$ cat src/rtl/mem_arb_pkg.sv
// Shared types and helpers for the single-port SRAM arbiter.
// Response ownership encoding and byte-strobe to bit-enable expansion.
package mem_arb_pkg;

  typedef enum logic [1:0] {
    OWN_NONE = 2'd0,
    OWN_M0   = 2'd1,
    OWN_M1   = 2'd2
  } owner_e;

  // Active-low bit write enables: a set strobe bit opens its whole byte lane.
  function automatic logic [31:0] strb_to_bweb(input logic [3:0] strb);
    logic [31:0] bweb;
    for (int i = 0; i < 4; i++) begin
      bweb[8*i +: 8] = {8{~strb[i]}};
    end
    return bweb;
  endfunction

endpackage

$ cat src/rtl/sram_arb_pick.sv
// Grant selection between fetch (M0) and LSU (M1): M1 has priority, but
// M0 is forced through after STARVE_MAX consecutive M1 wins while it waits.
module sram_arb_pick #(
  parameter int STARVE_MAX = 4
) (
  input  logic clk,
  input  logic rst,
  input  logic m0_valid,
  input  logic m1_valid,
  output logic gnt0,
  output logic gnt1
);
  import mem_arb_pkg::*;

  localparam logic [3:0] StarveMax = 4'(STARVE_MAX);

  logic [3:0] starve_cnt_q;
  logic [3:0] starve_cnt_d;
  logic       force_m0;

  always_comb begin
    force_m0 = (starve_cnt_q == StarveMax);
    gnt1     = ~rst & m1_valid & ~(force_m0 & m0_valid);
    gnt0     = ~rst & m0_valid & ~gnt1;
  end

  // Count only cycles where M0 was waiting and lost; saturate at the limit.
  always_comb begin
    starve_cnt_d = starve_cnt_q;
    if (gnt0 || !m0_valid) begin
      starve_cnt_d = '0;
    end else if (gnt1 && (starve_cnt_q != StarveMax)) begin
      starve_cnt_d = starve_cnt_q + 4'd1;
    end
  end

  always_ff @(posedge clk) begin
    if (rst) begin
      starve_cnt_q <= '0;
    end else begin
      starve_cnt_q <= starve_cnt_d;
    end
  end

endmodule

$ cat src/rtl/sram_port_arbiter.sv
// Two-requester front end for one single-port SRAM: drives CEB/WEB/BWEB/A/DI
// from the granted request and returns data/acks one cycle after the grant.
module sram_port_arbiter #(
  parameter int ADDR_W     = 14,
  parameter int DATA_W     = 32,
  parameter int STARVE_MAX = 4
) (
  input  logic              clk,
  input  logic              rst,
  input  logic              m0_valid,
  output logic              m0_ready,
  input  logic [ADDR_W-1:0] m0_addr,
  output logic              m0_rvalid,
  output logic [DATA_W-1:0] m0_rdata,
  input  logic              m1_valid,
  output logic              m1_ready,
  input  logic              m1_we,
  input  logic [3:0]        m1_wstrb,
  input  logic [ADDR_W-1:0] m1_addr,
  input  logic [DATA_W-1:0] m1_wdata,
  output logic              m1_rvalid,
  output logic [DATA_W-1:0] m1_rdata,
  output logic              sram_ceb,
  output logic              sram_web,
  output logic [DATA_W-1:0] sram_bweb,
  output logic [ADDR_W-1:0] sram_a,
  output logic [DATA_W-1:0] sram_di,
  input  logic [DATA_W-1:0] sram_do
);
  import mem_arb_pkg::*;

  logic   gnt0;
  logic   gnt1;
  owner_e owner_q;
  owner_e owner_d;

  sram_arb_pick #(
    .STARVE_MAX(STARVE_MAX)
  ) u_pick (
    .clk     (clk),
    .rst     (rst),
    .m0_valid(m0_valid),
    .m1_valid(m1_valid),
    .gnt0    (gnt0),
    .gnt1    (gnt1)
  );

  assign m0_ready = gnt0;
  assign m1_ready = gnt1;

  // An all-zero strobe write is acked but never touches the array.
  always_comb begin
    sram_ceb  = 1'b1;
    sram_web  = 1'b1;
    sram_bweb = '1;
    sram_a    = '0;
    sram_di   = '0;
    if (gnt0) begin
      sram_ceb = 1'b0;
      sram_a   = m0_addr;
    end else if (gnt1) begin
      if (!m1_we) begin
        sram_ceb = 1'b0;
        sram_a   = m1_addr;
      end else if (m1_wstrb != 4'd0) begin
        sram_ceb  = 1'b0;
        sram_web  = 1'b0;
        sram_bweb = DATA_W'(strb_to_bweb(m1_wstrb));
        sram_a    = m1_addr;
        sram_di   = m1_wdata;
      end
    end
  end

  always_comb begin
    owner_d = OWN_NONE;
    if (gnt0) begin
      owner_d = OWN_M0;
    end else if (gnt1) begin
      owner_d = OWN_M1;
    end
  end

  // ---- response stage: owner of last cycle's access sees sram_do ----
  always_ff @(posedge clk) begin
    if (rst) begin
      owner_q <= OWN_NONE;
    end else begin
      owner_q <= owner_d;
    end
  end

  // Gating with rst drops a response whose access completed just as reset hit.
  assign m0_rvalid = ~rst & (owner_q == OWN_M0);
  assign m1_rvalid = ~rst & (owner_q == OWN_M1);
  assign m0_rdata  = sram_do;
  assign m1_rdata  = sram_do;

endmodule

$ cat config.mk
export PLATFORM = asap7
export DESIGN_NAME = sram_port_arbiter
export DESIGN_NICKNAME = d
export VERILOG_FILES = /design/src/rtl/mem_arb_pkg.sv /design/src/rtl/sram_arb_pick.sv /design/src/rtl/sram_port_arbiter.sv
export SDC_FILE = /design/constraint.sdc
export NUM_CORES = 1
export LEC_CHECK = 0
export BUFFER_PORTS_ARGS = -buffer_cell BUFx2_ASAP7_75t_R
export CORE_UTILIZATION = 26
export CORNER = TC
export DETAILED_ROUTE_END_ITERATION = 7
export GPL_ROUTABILITY_DRIVEN = 0
export GPL_TIMING_DRIVEN = 0
export PLACE_DENSITY_LB_ADDON = 0.2
export SYNTH_ARGS = -nofsm -noshare
export SYNTH_HDL_FRONTEND = slang
export SYNTH_SLANG_ARGS = --single-unit
$ cat constraint.sdc
# times in ps, capacitances in fF
create_clock -name clk -period 250 [get_ports clk]
set_input_delay 25 -clock clk [delete_from_list [all_inputs] [get_ports clk]]
set_output_delay 25 -clock clk [all_outputs]
set_load 1 [all_outputs]
# Word-level counts from Yosys, hierarchy flattened

Index checks and enable logic that the tools add are counted.

Register bits after elaboration: 6
Input port bits: 101
Output and inout port bits: 148

Add/sub/neg operators: 1
Equal/unequal tests: 4
Mux-type cells: 21
Bitwise operators: 14
Reduce and logical (&&, ||, !) cells: 6

Operators with widths:

| operator                                      | count |
|---|---|
| two-way mux 32 bit                            | 8 |
| two-way mux 14 bit                            | 4 |
| two-way mux 1 bit                             | 8 |
| bitwise AND 1 bit                             | 7 |
| inverter 1 bit                                | 7 |
| adder 4 x 1 -> 4 bit, second input constant   | 1 |
| == test 4 x 3 -> 1 bit, second input constant | 1 |
| != test 4 x 3 -> 1 bit, second input constant | 1 |
| nonzero test 4 bit                            | 1 |
| OR reduction 2 bit                            | 2 |
| == test 2 x 1 -> 1 bit, second input constant | 1 |
| == test 2 bit, second input constant          | 1 |
| two-way mux 2 bit                             | 1 |
| logical AND 1 bit                             | 1 |
| logical NOT 1 bit                             | 1 |
| logical OR 1 bit                              | 1 |

# Logic depth before layout (Yosys ltp)

Gate-level depths: netlist of run 1.

Word-level depth: 8
Mapped depth: 5
Mapped depth without buffers: 4

# Hierarchy

A second synthesis of run 1 with hierarchy kept.

Cells, all modules: 187
Area, all modules: 16.927 µm²

By module, submodules not included:

| module            | instances | cells an instance | area an instance (µm²) |
|---|---|---|---|
| sram_port_arbiter | 1         | 166               | 14.128 |
| sram_arb_pick     | 1         | 21                | 2.799 |

# Least setup slack after synthesis of run 1

Ideal clock, no wire load.

Kind: reg2out
From: register u_pick.starve_cnt_q[0]
To: output port sram_bweb[10]
Arrival: 230.9 ps
Required time: 225.0 ps
Slack: -5.9 ps
Cell stages (with the launch flop): 6
Path buffers: 1
Path through: DFFHQNx1 -> INVx2 -> OR5x1 -> AND3x1 -> NAND2x1 -> BUFx2

Word-level cells in the longest chain between the ends: 7
Elaborated cells on any way between the ends: 8
Classes of those cells: eq/ne (1); mux (2); bitwise (5)

RTL lines:

| element                  | line                    | text |
|---|---|---|
| start: declaration       | sram_arb_pick.sv:17     | `logic [3:0] starve_cnt_q;` |
| start signal: assignment | sram_arb_pick.sv:41     | `starve_cnt_q <= starve_cnt_d;` |
| == test 4 x 3 -> 1 bit * | sram_arb_pick.sv:22     | `force_m0 = (starve_cnt_q == StarveMax);` |
| bitwise AND 1 bit *      | sram_arb_pick.sv:23     | `gnt1 = ~rst & m1_valid & ~(force_m0 & m0_valid);` |
| inverter 1 bit *         | sram_arb_pick.sv:23     |  |
| bitwise AND 1 bit *      | sram_arb_pick.sv:23     |  |
| inverter 1 bit           | sram_arb_pick.sv:24     | `gnt0 = ~rst & m0_valid & ~gnt1;` |
| bitwise AND 1 bit        | sram_arb_pick.sv:24     |  |
| two-way mux 32 bit *     | sram_port_arbiter.sv:58 | `if (gnt0) begin` |
| end: declaration         | sram_port_arbiter.sv:25 | `output logic [DATA_W-1:0] sram_bweb,` |

Mark *: on every way between the ends. The rest lies on a longest branch, timed or not.

# Final worst setup path of run 1

From: register u_pick.starve_cnt_q[0]
To: output port sram_bweb[20]

Same word-level chain as after synthesis.

==> out/qor.yml, run 1 <==
synthesis:
  synth-seq-cells: 6
  synth_most_common_cell: "BUFx2"
  synth_top_area_share_pct: 39.3
  avgSynthCellArea_sq_um: 0.0917
  yosys.cell_types.count: 23
  synth_common_cells: "BUFx2, AND2x2, AO32x2"
  seq_area_frac_synth_pct: 10.2
  syn_area_sq_um: 17.2
  syn_inst: 188
  synth_largest_area_cell: "BUFx2"
  yosys-top-cells-area: "BUFx2, AND2x2, DFFHQNx1"
  synthesis.nets: 289
  ys.warnings.count: 1
  async_reset_ff_share_pct: 0
  synth-main-ff-cell: "DFFHQNx1"
sta:
  fmax_mhz: 3370
  relSlewSlack_pct: 85.6
  hold_viol_final: 0
  setup_viol: 82
  drv_slew: 0
  rsz0062_at_grt: "true"
  clock-skew-final_ps: 1.74
  worst_pin_slew_ps: 45.9
  setup_ws_ps: -46.8
  period_share_pct: 119
  finalCriticalPeriod_ps: 297
die:
  dieArea_sq_um: 103
  rows: 29
  ioPinCount: 249
  initial_core_util_pct: 27.2
  die_h_um: 10.1
  core_sq_um: 63.4
  die_w_um: 10.1
place:
  port_buffers: 216
  dp_hpwl_um: 719
  dp_slack_ps: -38.7
global_routing:
  grt_pass1_vias: 2451
  grt_max_degree: 11
  grt_pass1_wl_mm: 1.12
  grt_overflow: 0
  grt_usage_pct: 8.69
route:
  routed_via_density: 5.32
  ant_nets: 0
  drt_first_pass_iters: 4
  drtIter0Drc: 22
  remaining_drc_errors: 0
  avgRoutedWirePerCell_um: 1.73
  drt_wl_total_um: 823
  vias: 2526
setup_path:
  r2r_setup_slack_ps: 71
  worstPathArrival_ps: 272
  reg2regPathDepth: 4
  r2r_end: "owner_q[1]"
  path_max_fanout: 8
  crit_top_cell: "BUFx2"
  critPathRequiredTime_ps: 225
  path_cells: "INVx2, OR5x1, AND3x4, NAND2x2, BUFx2, BUFx2"
  cp_slowest_cell: "OR5x1"
  cpPeakStageDelay_ps: 61
  crit_path_end_kind: "output port"
  cp-start-kind: "register"
  path_class: "reg2out"
  r2r_start: "u_pick.starve_cnt_q[0]"
cts:
  cts_tree: "done"
  cts.sinks: 6
  cts_buffer_depth: 2
  cts_hold_buf: 0
  clk_latency_ps: 36
  root_buffer: "BUFx2"
  cts_buffers: 3
  htree_num_levels: 1
  path_clk_slew_ps: 13
status:
  violations: "setup timing"
  status: "finished, violations left"
min_path:
  hold_path_end: "owner_q[0]"
  worstHoldPathType: "in2reg"
  min_from: "rst"
  holdPathStages: 2
layout:
  final_core_util_pct: 63.0
  area.growth.synth_to_final_pct: 132
  n_antenna_cell: 0
  fin_nets: 520
  drive_gt1_share_pct: 92.1
job:
  maxCapViolations: 0
power:
  leakagePower_nw: 52.4
  p_per_area_nw_per_um2: 4180
  vdd_drop_max_mv: 1.16
==> worst max-delay path: cells and delay by family (launching register included) <==
kind / cells / cell delay [ps]
simple gates: 3 / 125
flops: 1 / 57
buf+inv: 3 / 52
==> placed cells by master, fill, tap and decap left out, drive strengths merged, types with 2 or more instances in the layout <==
cell type	instances
AOI211	2
AND2	38
OR3	2
AND3	5
AO32	14
NAND2	5
INV	9
OR4	2
DFFHQN	6
BUF	327
AND4	2
==> sequential cells by signal, indices dropped and copies added, names as in the netlist <==
| signal | cells |
|---|---|
| owner_q | 2 |
| u_pick.starve_cnt_q | 4 |
==> per-layer routing <==
layer / part of all wire (%) / routed length, um / GRT usage [%]
M2: 25 / 203 / 13.9
M3: 37 / 303 / 14.1
M4: 23 / 187 / 9.16
M5: 16 / 128 / 6.59
M6: 0 / 0 / 0
M7: 0 / 0 / 0
==> worst max path at each step <==
stage | cells past startpoint | slack [ps] | to | from
floorplan | 5 | -6 | sram_bweb[10] | u_pick.starve_cnt_q[0]
global placement | 6 | -35 | sram_bweb[21] | u_pick.starve_cnt_q[0]
detailed placement | 6 | -39 | sram_bweb[21] | u_pick.starve_cnt_q[0]
CTS | 6 | -49 | sram_bweb[21] | u_pick.starve_cnt_q[1]
global route | 6 | -58 | sram_bweb[15] | u_pick.starve_cnt_q[0]
finish | 6 | -47 | sram_bweb[20] | u_pick.starve_cnt_q[0]
==> kinds of logic after synthesis <==
family	Yosys count	share of synthesized area, %
buf+inv	107	45.7
xor+xnor	2	1.86
flops	6	10.2
simple gates	56	29.4
compound gates	17	12.9
==> what timing repair did <==
action                     4_1_cts  5_1_grt
pin swaps                       10        6
setup endpoints to repair       82       82
setup buffers                    4        5
gates resized for setup         75       60
gates cloned                     0        1
==> per-stage QoR <==
stage / power (mW) / area (sq um) / std cells / TNS (ps) / hold slack (ps)
after CTS: 0.160 / 37.3 / 469 / -3509 / 3.29
after global routing: 0.173 / 40.0 / 475 / -4082 / 3.09
after detailed placement: 0.129 / 34.7 / 462 / -1894 / 43.7
after global placement: 0.129 / 34.7 / 462 / -1764 / 43.0
after floorplan: 0.0751 / 17.2 / 188 / -164 / 20.7
final: 0.167 / 40.0 / 475 / -3347 / 3.68
==> report_power, final <==
group	switching, mW	leakage, nW	internal (mW)
Sequential	0.000398	1.33	0.0293
Combinational	0.0378	50.9	0.0770
Clock	0.0104	0.205	0.0122
Total	0.0486	52.4	0.118
==> cell type report <==
| cell class | instances | area, sq um |
|---|---|---|
| fill | 368 | 23.4 |
| timing repair buffer | 226 | 19.4 |
| multi-input combinational | 75 | 8.54 |
| buffer | 98 | 7.90 |
| sequential | 6 | 1.75 |
| tap | 58 | 1.69 |
| inverter | 9 | 0.423 |
| clock buffer | 3 | 0.219 |
No activity file was read; power rests on OpenSTA's default activity.
==> inputs of run 2 (changes only) <==
--- a/config.mk
+++ b/config.mk
@@ -11,7 +11,7 @@
 export DETAILED_ROUTE_END_ITERATION = 7
 export GPL_ROUTABILITY_DRIVEN = 0
 export GPL_TIMING_DRIVEN = 0
-export PLACE_DENSITY_LB_ADDON = 0.2
+export PLACE_DENSITY = 0.88
 export SYNTH_ARGS = -nofsm -noshare
 export SYNTH_HDL_FRONTEND = slang
 export SYNTH_SLANG_ARGS = --single-unit
==> constraint.sdc (replaced) <==
# times in ps, capacitances in fF
create_clock -name clk -period 240 [get_ports clk]
set_input_delay 24 -clock clk [delete_from_list [all_inputs] [get_ports clk]]
set_output_delay 24 -clock clk [all_outputs]
set_load 1 [all_outputs]
==> run 2 against run 1 <==
  * The run still ends with setup timing unresolved
  * Critical path depth stayed put
  * Worst hold slack hardly changed
  * Global-route usage hardly changed
  * Clock skew is 0.099 ps higher
  * Sequential cell count stayed put
  * Power is 4.2% higher
  * Register-to-register slack worse by 9 ps
  * Setup slack worse by 11 ps
  * Sequential power is 4% higher
  * Final area is 0.98% lower
  * Critical endpoint is now sram_bweb[2]
  * Largest cell class unchanged
  * Largest power group unchanged
==> out/qor.yml, run 2 (same netlist as run 1, synthesis figures left out) <==
sta:
  fmax_mhz: 3350
  hold_ws_ps: 3.63  # was 3.68 ps
  drv_slew: 0  # unchanged
  setup_viol: 82  # unchanged
  hold_viol_final: 0  # unchanged
  rsz0062_at_grt: "true"  # unchanged
  finalCriticalPeriod_ps: 298
  worst_pin_slew_ps: 44.9  # was 45.9 ps
  period_share_pct: 124
  clock-skew-final_ps: 1.84  # was 1.74 ps
  relSlewSlack_pct: 86.0  # was 85.6%
  setup_ws_ps: -58.1  # was -46.8 ps
global_routing:
  grt_usage_pct: 8.66  # was 8.69%
  grt_max_degree: 11  # unchanged
  grt_pass1_vias: 2519  # was 2,451
  grt_overflow: 0  # unchanged
  grt_pass1_wl_mm: 1.11  # was 1.12 mm
cts:
  cts.sinks: 6  # unchanged
  clk_latency_ps: 37  # was 36 ps
  htree_num_levels: 1  # unchanged
  cts_buffer_depth: 2  # unchanged
  cts_hold_buf: 0  # unchanged
  path_clk_slew_ps: 13  # about the same
  cts_tree: "done"  # unchanged
  root_buffer: "BUFx2"  # unchanged
  cts_buffers: 3  # unchanged
job:
  maxCapViolations: 0  # unchanged
layout:
  layout_commonest_cell: "BUFx2"  # unchanged
  top_register: "u_pick.starve_cnt_q"  # unchanged
  fin_nets: 523  # was 520
  layout.cells.non_filler: 478  # was 475
  n_antenna_cell: 0  # unchanged
  most-common-layout-cells: "BUFx2, BUFx3, BUFx6f"  # unchanged
  area.growth.synth_to_final_pct: 130  # was 132%
  final_core_util_pct: 62.4  # was 63.0%
  drive_gt1_share_pct: 92.1  # about the same
  reg_top3: "u_pick.starve_cnt_q: 4 flops, owner_q: 2 flops"  # unchanged
  largest_reg_flops: 4  # unchanged
status:
  status: "finished, violations left"  # unchanged
  violations: "setup timing"  # unchanged
power:
  leakagePower_nw: 50.7  # was 52.4 nW
  power_uw: 174  # was 167 uW
  p_per_area_nw_per_um2: 4400  # was 4180 nW/um^2
  vdd_drop_max_mv: 1.10  # was 1.16 mV
setup_path:
  cp-start-kind: "register"  # unchanged
  critPathRequiredTime_ps: 216  # was 225 ps
  crit_top_cell: "BUFx2"  # unchanged
  cp_slowest_cell: "OR5x1"  # unchanged
  critPathTopFamily: "simple AND/OR/NAND/NOR gates"  # unchanged
  path_class: "reg2out"  # unchanged
  cp_num_buf_inv: 3  # unchanged
  cpPeakStageDelay_ps: 62  # was 61 ps
  worstPathArrival_ps: 274  # was 272 ps
  path_cells: "INVx2, OR5x1, AND3x4, NAND2x2, BUFx2, BUFx2"  # unchanged
  path_max_fanout: 8  # unchanged
  crit_path_end_kind: "output port"  # unchanged
route:
  drt_wl_total_um: 837  # was 823 um
  vias: 2540  # was 2,526
  drtIter0Drc: 24  # was 22
  avgRoutedWirePerCell_um: 1.75  # was 1.73 um
  drt_first_pass_iters: 3  # was 4
  routed_via_density: 5.31  # was 5.32
  dr_wl_m4_um: 194  # was 187 um
  m2_length_um: 205  # was 203 um
  remaining_drc_errors: 0  # unchanged
  dr_wl_m3_um: 331  # was 303 um
  ant_nets: 0  # unchanged
place:
  dp_hpwl_um: 713  # was 719 um
  dp_cells: 462  # unchanged
  port_buffers: 216  # unchanged
die:
  ioPinCount: 249  # unchanged
  dieArea_sq_um: 103  # unchanged
  initial_core_util_pct: 27.2  # unchanged
  core_sq_um: 63.4  # unchanged
  die_w_um: 10.1  # unchanged
  rows: 29  # unchanged
  die_h_um: 10.1  # unchanged
min_path:
  worstHoldPathType: "in2reg"  # unchanged
## run 2: cell count changes in the layout (fill, tap and decap cells not counted)
cell | previous run | this run
BUFx3 | 48 | 47
AND2x4 | 11 | 7
BUFx6f | 39 | 34
BUFx2 | 239 | 248
AND2x2 | 27 | 31
## run 2: cell type report
type / count / area, sq um
repair buffers: 229 / 19.3
multi-input cells: 75 / 8.31
inverters: 9 / 0.423
fillers: 323 / 23.8
clock buffers: 3 / 0.219
flip-flops and latches: 6 / 1.75
well taps: 58 / 1.69
plain buffers: 98 / 7.84
## run 2: final timing paths
| kind | startpoint | end | slack, ps | cells past startpoint |
|---|---|---|---|---|
| max reg2reg | u_pick.starve_cnt_q[0] | u_pick.starve_cnt_q[3] | 62 | 4 |
| min reg2reg | u_pick.starve_cnt_q[1] | u_pick.starve_cnt_q[2] | 84 | 3 |
| max | u_pick.starve_cnt_q[0] | sram_bweb[2] | -58 | 6 |
| min | rst | owner_q[0] | 4 | 2 |
## run 2: where the power goes
group | internal, mW | leakage (nW) | switching [mW]
clock network | 0.0127 | 0.205 | 0.0107
registers | 0.0305 | 1.33 | 0.000420
logic | 0.0801 | 49.1 | 0.0398
total | 0.123 | 50.7 | 0.0510
## run 2: repair_timing
item | in CTS | in global routing
setup buffers | 5 | 6
pin swaps | 13 | 5
cloned | 1 | 1
resized for setup | 57 | 54
endpoints found under the setup margin | 82 | 82
## run 2: through the flow
| stage | setup slack, ps | cell area [sq um] | TNS (ps) |
|---|---|---|---|
| global placement | -33.9 | 34.9 | -2112 |
| global route | -69.2 | 39.6 | -5092 |
| detailed placement | -36.7 | 34.9 | -2303 |
| floorplan | -5.42 | 17.5 | -172 |
| finish | -58.1 | 39.6 | -4289 |
| CTS | -60.4 | 37.2 | -4424 |
## run 2: layer usage
| layer | up-vias | GRT usage, % | part of all wire, % |
|---|---|---|---|
| M7 | - | 0 | 0 |
| M6 | 0 | 0 | 0 |
| M5 | 0 | 5.92 | 13 |
| M4 | 114 | 8.39 | 23 |
| M3 | 304 | 16.0 | 40 |
| M2 | 1136 | 12.9 | 24 |
| M1 | 986 | - | - |
## run 2: worst register-to-register path: cells and delay by family, from the launching register on
family	cells	stage delay (ps)
XOR/XNOR	1	31
buffers and inverters	1	28
AND/OR/NAND/NOR	2	53
flip-flops	1	56
==> inputs of run 3 (changes only) <==
--- a/config.mk
+++ b/config.mk
@@ -8,10 +8,12 @@
 export BUFFER_PORTS_ARGS = -buffer_cell BUFx2_ASAP7_75t_R
 export CORE_UTILIZATION = 26
 export CORNER = TC
+export CTS_CLUSTER_SIZE = 16
 export DETAILED_ROUTE_END_ITERATION = 7
 export GPL_ROUTABILITY_DRIVEN = 0
 export GPL_TIMING_DRIVEN = 0
 export PLACE_DENSITY = 0.88
+export SKIP_CTS_REPAIR_TIMING = 1
 export SYNTH_ARGS = -nofsm -noshare
 export SYNTH_HDL_FRONTEND = slang
 export SYNTH_SLANG_ARGS = --single-unit
==> run 3 against run 2 <==
  * The run still ends with setup timing unresolved
  * Clock skew fell by 0.072 ps
  * Worst hold slack lost 0.13 ps
  * Routed wire length down 4.8%
  * Fmax shrank 2.3%
  * Non-clock buffer count decreased by 5
  * Combinational power down 7%
  * Final cell count fell by 1.0%
  * Critical path depth stayed put
  * First-iteration DRC count grew 33%
  * Critical path type unchanged
  * Largest cell class unchanged
==> out/qor.yml, run 3 (same netlist as run 1, synthesis figures left out) <==
layout:
  top_register: "u_pick.starve_cnt_q"  # unchanged
  drive_gt1_share_pct: 92.0  # was 92.1%
  area.growth.synth_to_final_pct: 116  # was 130%
  final_core_util_pct: 58.8  # was 62.4%
  num-fill-cells: 352  # was 323
  most-common-layout-cells: "BUFx2, AND2x2, BUFx3"  # was BUFx2, BUFx3, BUFx6f
  fin_nets: 518  # was 523
  reg_top3: "u_pick.starve_cnt_q: 4 flops, owner_q: 2 flops"  # unchanged
  fin_area_sq_um: 37.3  # was 39.6 sq um
  layout_commonest_cell: "BUFx2"  # unchanged
  register_area_sq_um: 1.75  # unchanged
  n_antenna_cell: 0  # unchanged
  multi_input_area_sq_um: 7.96  # was 8.31 sq um
  largest_reg_flops: 4  # unchanged
  layout.cells.non_filler: 473  # was 478
setup_path:
  path_max_fanout: 8  # unchanged
  crit_cells: 6  # unchanged
  cp-start-kind: "register"  # unchanged
  worstPathArrival_ps: 281  # was 274 ps
  r2r_setup_slack_ps: 61  # was 62 ps
  critPathRequiredTime_ps: 216  # about the same
  r2r_end: "u_pick.starve_cnt_q[3]"  # unchanged
  crit_top_cell: "BUFx2"  # unchanged
  cpPeakStageDelay_ps: 63  # was 62 ps
  reg2regPathDepth: 4  # unchanged
  cp_slowest_cell: "OR5x1"  # unchanged
  critPathTopFamily: "simple AND/OR/NAND/NOR gates"  # unchanged
  cp_num_buf_inv: 3  # unchanged
  path_cells: "INVx1, OR5x1, AND3x4, NAND2x2, BUFx2, BUFx2"  # was INVx2, OR5x1, AND3x4, NAND2x2, BUFx2, BUFx2
  path_class: "reg2out"  # unchanged
  r2r_start: "u_pick.starve_cnt_q[0]"  # unchanged
  crit_path_end_kind: "output port"  # unchanged
cts:
  cts_tree: "done"  # unchanged
  path_clk_slew_ps: 13  # about the same
  cts.sinks: 6  # unchanged
  cts_buffers: 3  # unchanged
  htree_num_levels: 1  # unchanged
  cts_buffer_depth: 2  # unchanged
  root_buffer: "BUFx2"  # unchanged
  clk_latency_ps: 37  # about the same
power:
  vdd_drop_max_mv: 1.12  # was 1.10 mV
  p_clk_share_pct: 14.1  # was 13.4%
  power_frac_comb_pct: 67.3  # was 68.8%
  power_uw: 166  # was 174 uW
  p_per_area_nw_per_um2: 4460  # was 4400 nW/um^2
  swShare_pct: 29.4  # was 29.2%
  intPower_uw: 117  # was 123 uW
  power_frac_seq_pct: 18.6  # was 17.7%
  p_switching_uw: 48.9  # was 51.0 uW
  leakagePower_nw: 44.2  # was 50.7 nW
min_path:
  worstHoldPathType: "in2reg"  # unchanged
  hold_path_end: "owner_q[0]"  # unchanged
  min_from: "rst"  # unchanged
  holdPathStages: 2  # unchanged
sta:
  fmax_mhz: 3280  # was 3350 MHz
  finalCriticalPeriod_ps: 305  # was 298 ps
  drv_slew: 0  # unchanged
  rsz0062_at_grt: "true"  # unchanged
  period_share_pct: 127  # was 124%
  hold_viol_final: 0  # unchanged
  setup_ws_ps: -65.2  # was -58.1 ps
  relSlewSlack_pct: 80.8  # was 86.0%
  setup_viol: 82  # unchanged
  worst_pin_slew_ps: 61.3  # was 44.9 ps
  clock-skew-final_ps: 1.77  # was 1.84 ps
route:
  drtIter0Drc: 32  # was 24
  vias: 2504  # was 2,540
  ant_nets: 0  # unchanged
  avgRoutedWirePerCell_um: 1.68  # was 1.75 um
  remaining_drc_errors: 0  # unchanged
  drt_first_pass_iters: 3  # unchanged
  routed_via_density: 5.29  # was 5.31
  drt_wl_total_um: 797  # was 837 um
die:
  rows: 29  # unchanged
  die_h_um: 10.1  # unchanged
  core_sq_um: 63.4  # unchanged
  ioPinCount: 249  # unchanged
  die_w_um: 10.1  # unchanged
  dieArea_sq_um: 103  # unchanged
  initial_core_util_pct: 27.2  # unchanged
status:
  status: "finished, violations left"  # unchanged
  violations: "setup timing"  # unchanged
place:
  post_dp_cell_area_sq_um: 34.9  # unchanged
  dp_cells: 462  # unchanged
  port_buffers: 216  # unchanged
  dp_hpwl_um: 713  # unchanged
  dp_slack_ps: -36.7  # unchanged
global_routing:
  grt_pass1_wl_mm: 1.06  # was 1.11 mm
  grt_overflow: 0  # unchanged
  grt_max_degree: 11  # unchanged
  grt_pass1_vias: 2441  # was 2,519
  grt_usage_pct: 8.18  # was 8.66%
job:
  maxCapViolations: 0  # unchanged
==> run 3: changes by cell type in the layout (fill, tap and decap cells not counted) <==
cell / before / now
AND2x4: 7 / 1
BUFx2: 248 / 274
BUFx6f: 34 / 14
AND2x2: 31 / 37
BUFx3: 47 / 35
BUFx4f: 0 / 1
==> run 3: worst max path at each step <==
stage                               end                   start
after floorplan           sram_bweb[10]  u_pick.starve_cnt_q[0]
after global placement    sram_bweb[25]  u_pick.starve_cnt_q[0]
after detailed placement  sram_bweb[28]  u_pick.starve_cnt_q[0]
after CTS                 sram_bweb[26]  u_pick.starve_cnt_q[0]
after global routing      sram_bweb[17]  u_pick.starve_cnt_q[1]
final                     sram_bweb[17]  u_pick.starve_cnt_q[1]
==> run 3: layer usage <==
| metal | track usage (%) | wire length, um |
|---|---|---|
| M2 | 12.3 | 190 |
| M3 | 14.5 | 308 |
| M4 | 8.48 | 193 |
| M5 | 5.66 | 104 |
| M6 | 0 | 0 |
| M7 | 0 | 0 |
==> run 3: per-stage QoR <==
step | hold WS [ps] | setup TNS (ps)
after detailed placement | 44.4 | -2303
after CTS | 3.39 | -5681
after global routing | 4.17 | -5573
final | 3.50 | -4794
after global placement | 42.6 | -2112
after floorplan | 19.7 | -172
==> run 3: worst reg2reg max path, stage by stage, from the launching register on <==
cell and delay, ps:
DFFHQNx1 56, BUFx3 28, OR3x1 35, XNOR2x2 31, AND2x2 19
==> run 3: power by group through the flow <==
stage                     clock network [mW]  registers [mW]  logic, mW
final                                 0.0235          0.0309      0.112
after detailed placement                   0          0.0319      0.104
after global routing                  0.0252          0.0309      0.117
after CTS                             0.0238          0.0312      0.104
after global placement                     0          0.0319      0.103
after floorplan                            0          0.0319     0.0470
==> run 3: layout make-up <==
type                       count  area share, %
clock buffer                   3          0.587
inverter                       9           1.13
buffer                        98           20.4
tap                           58           4.54
sequential                     6           4.69
timing repair buffer         224           47.3
multi-input combinational     75           21.4
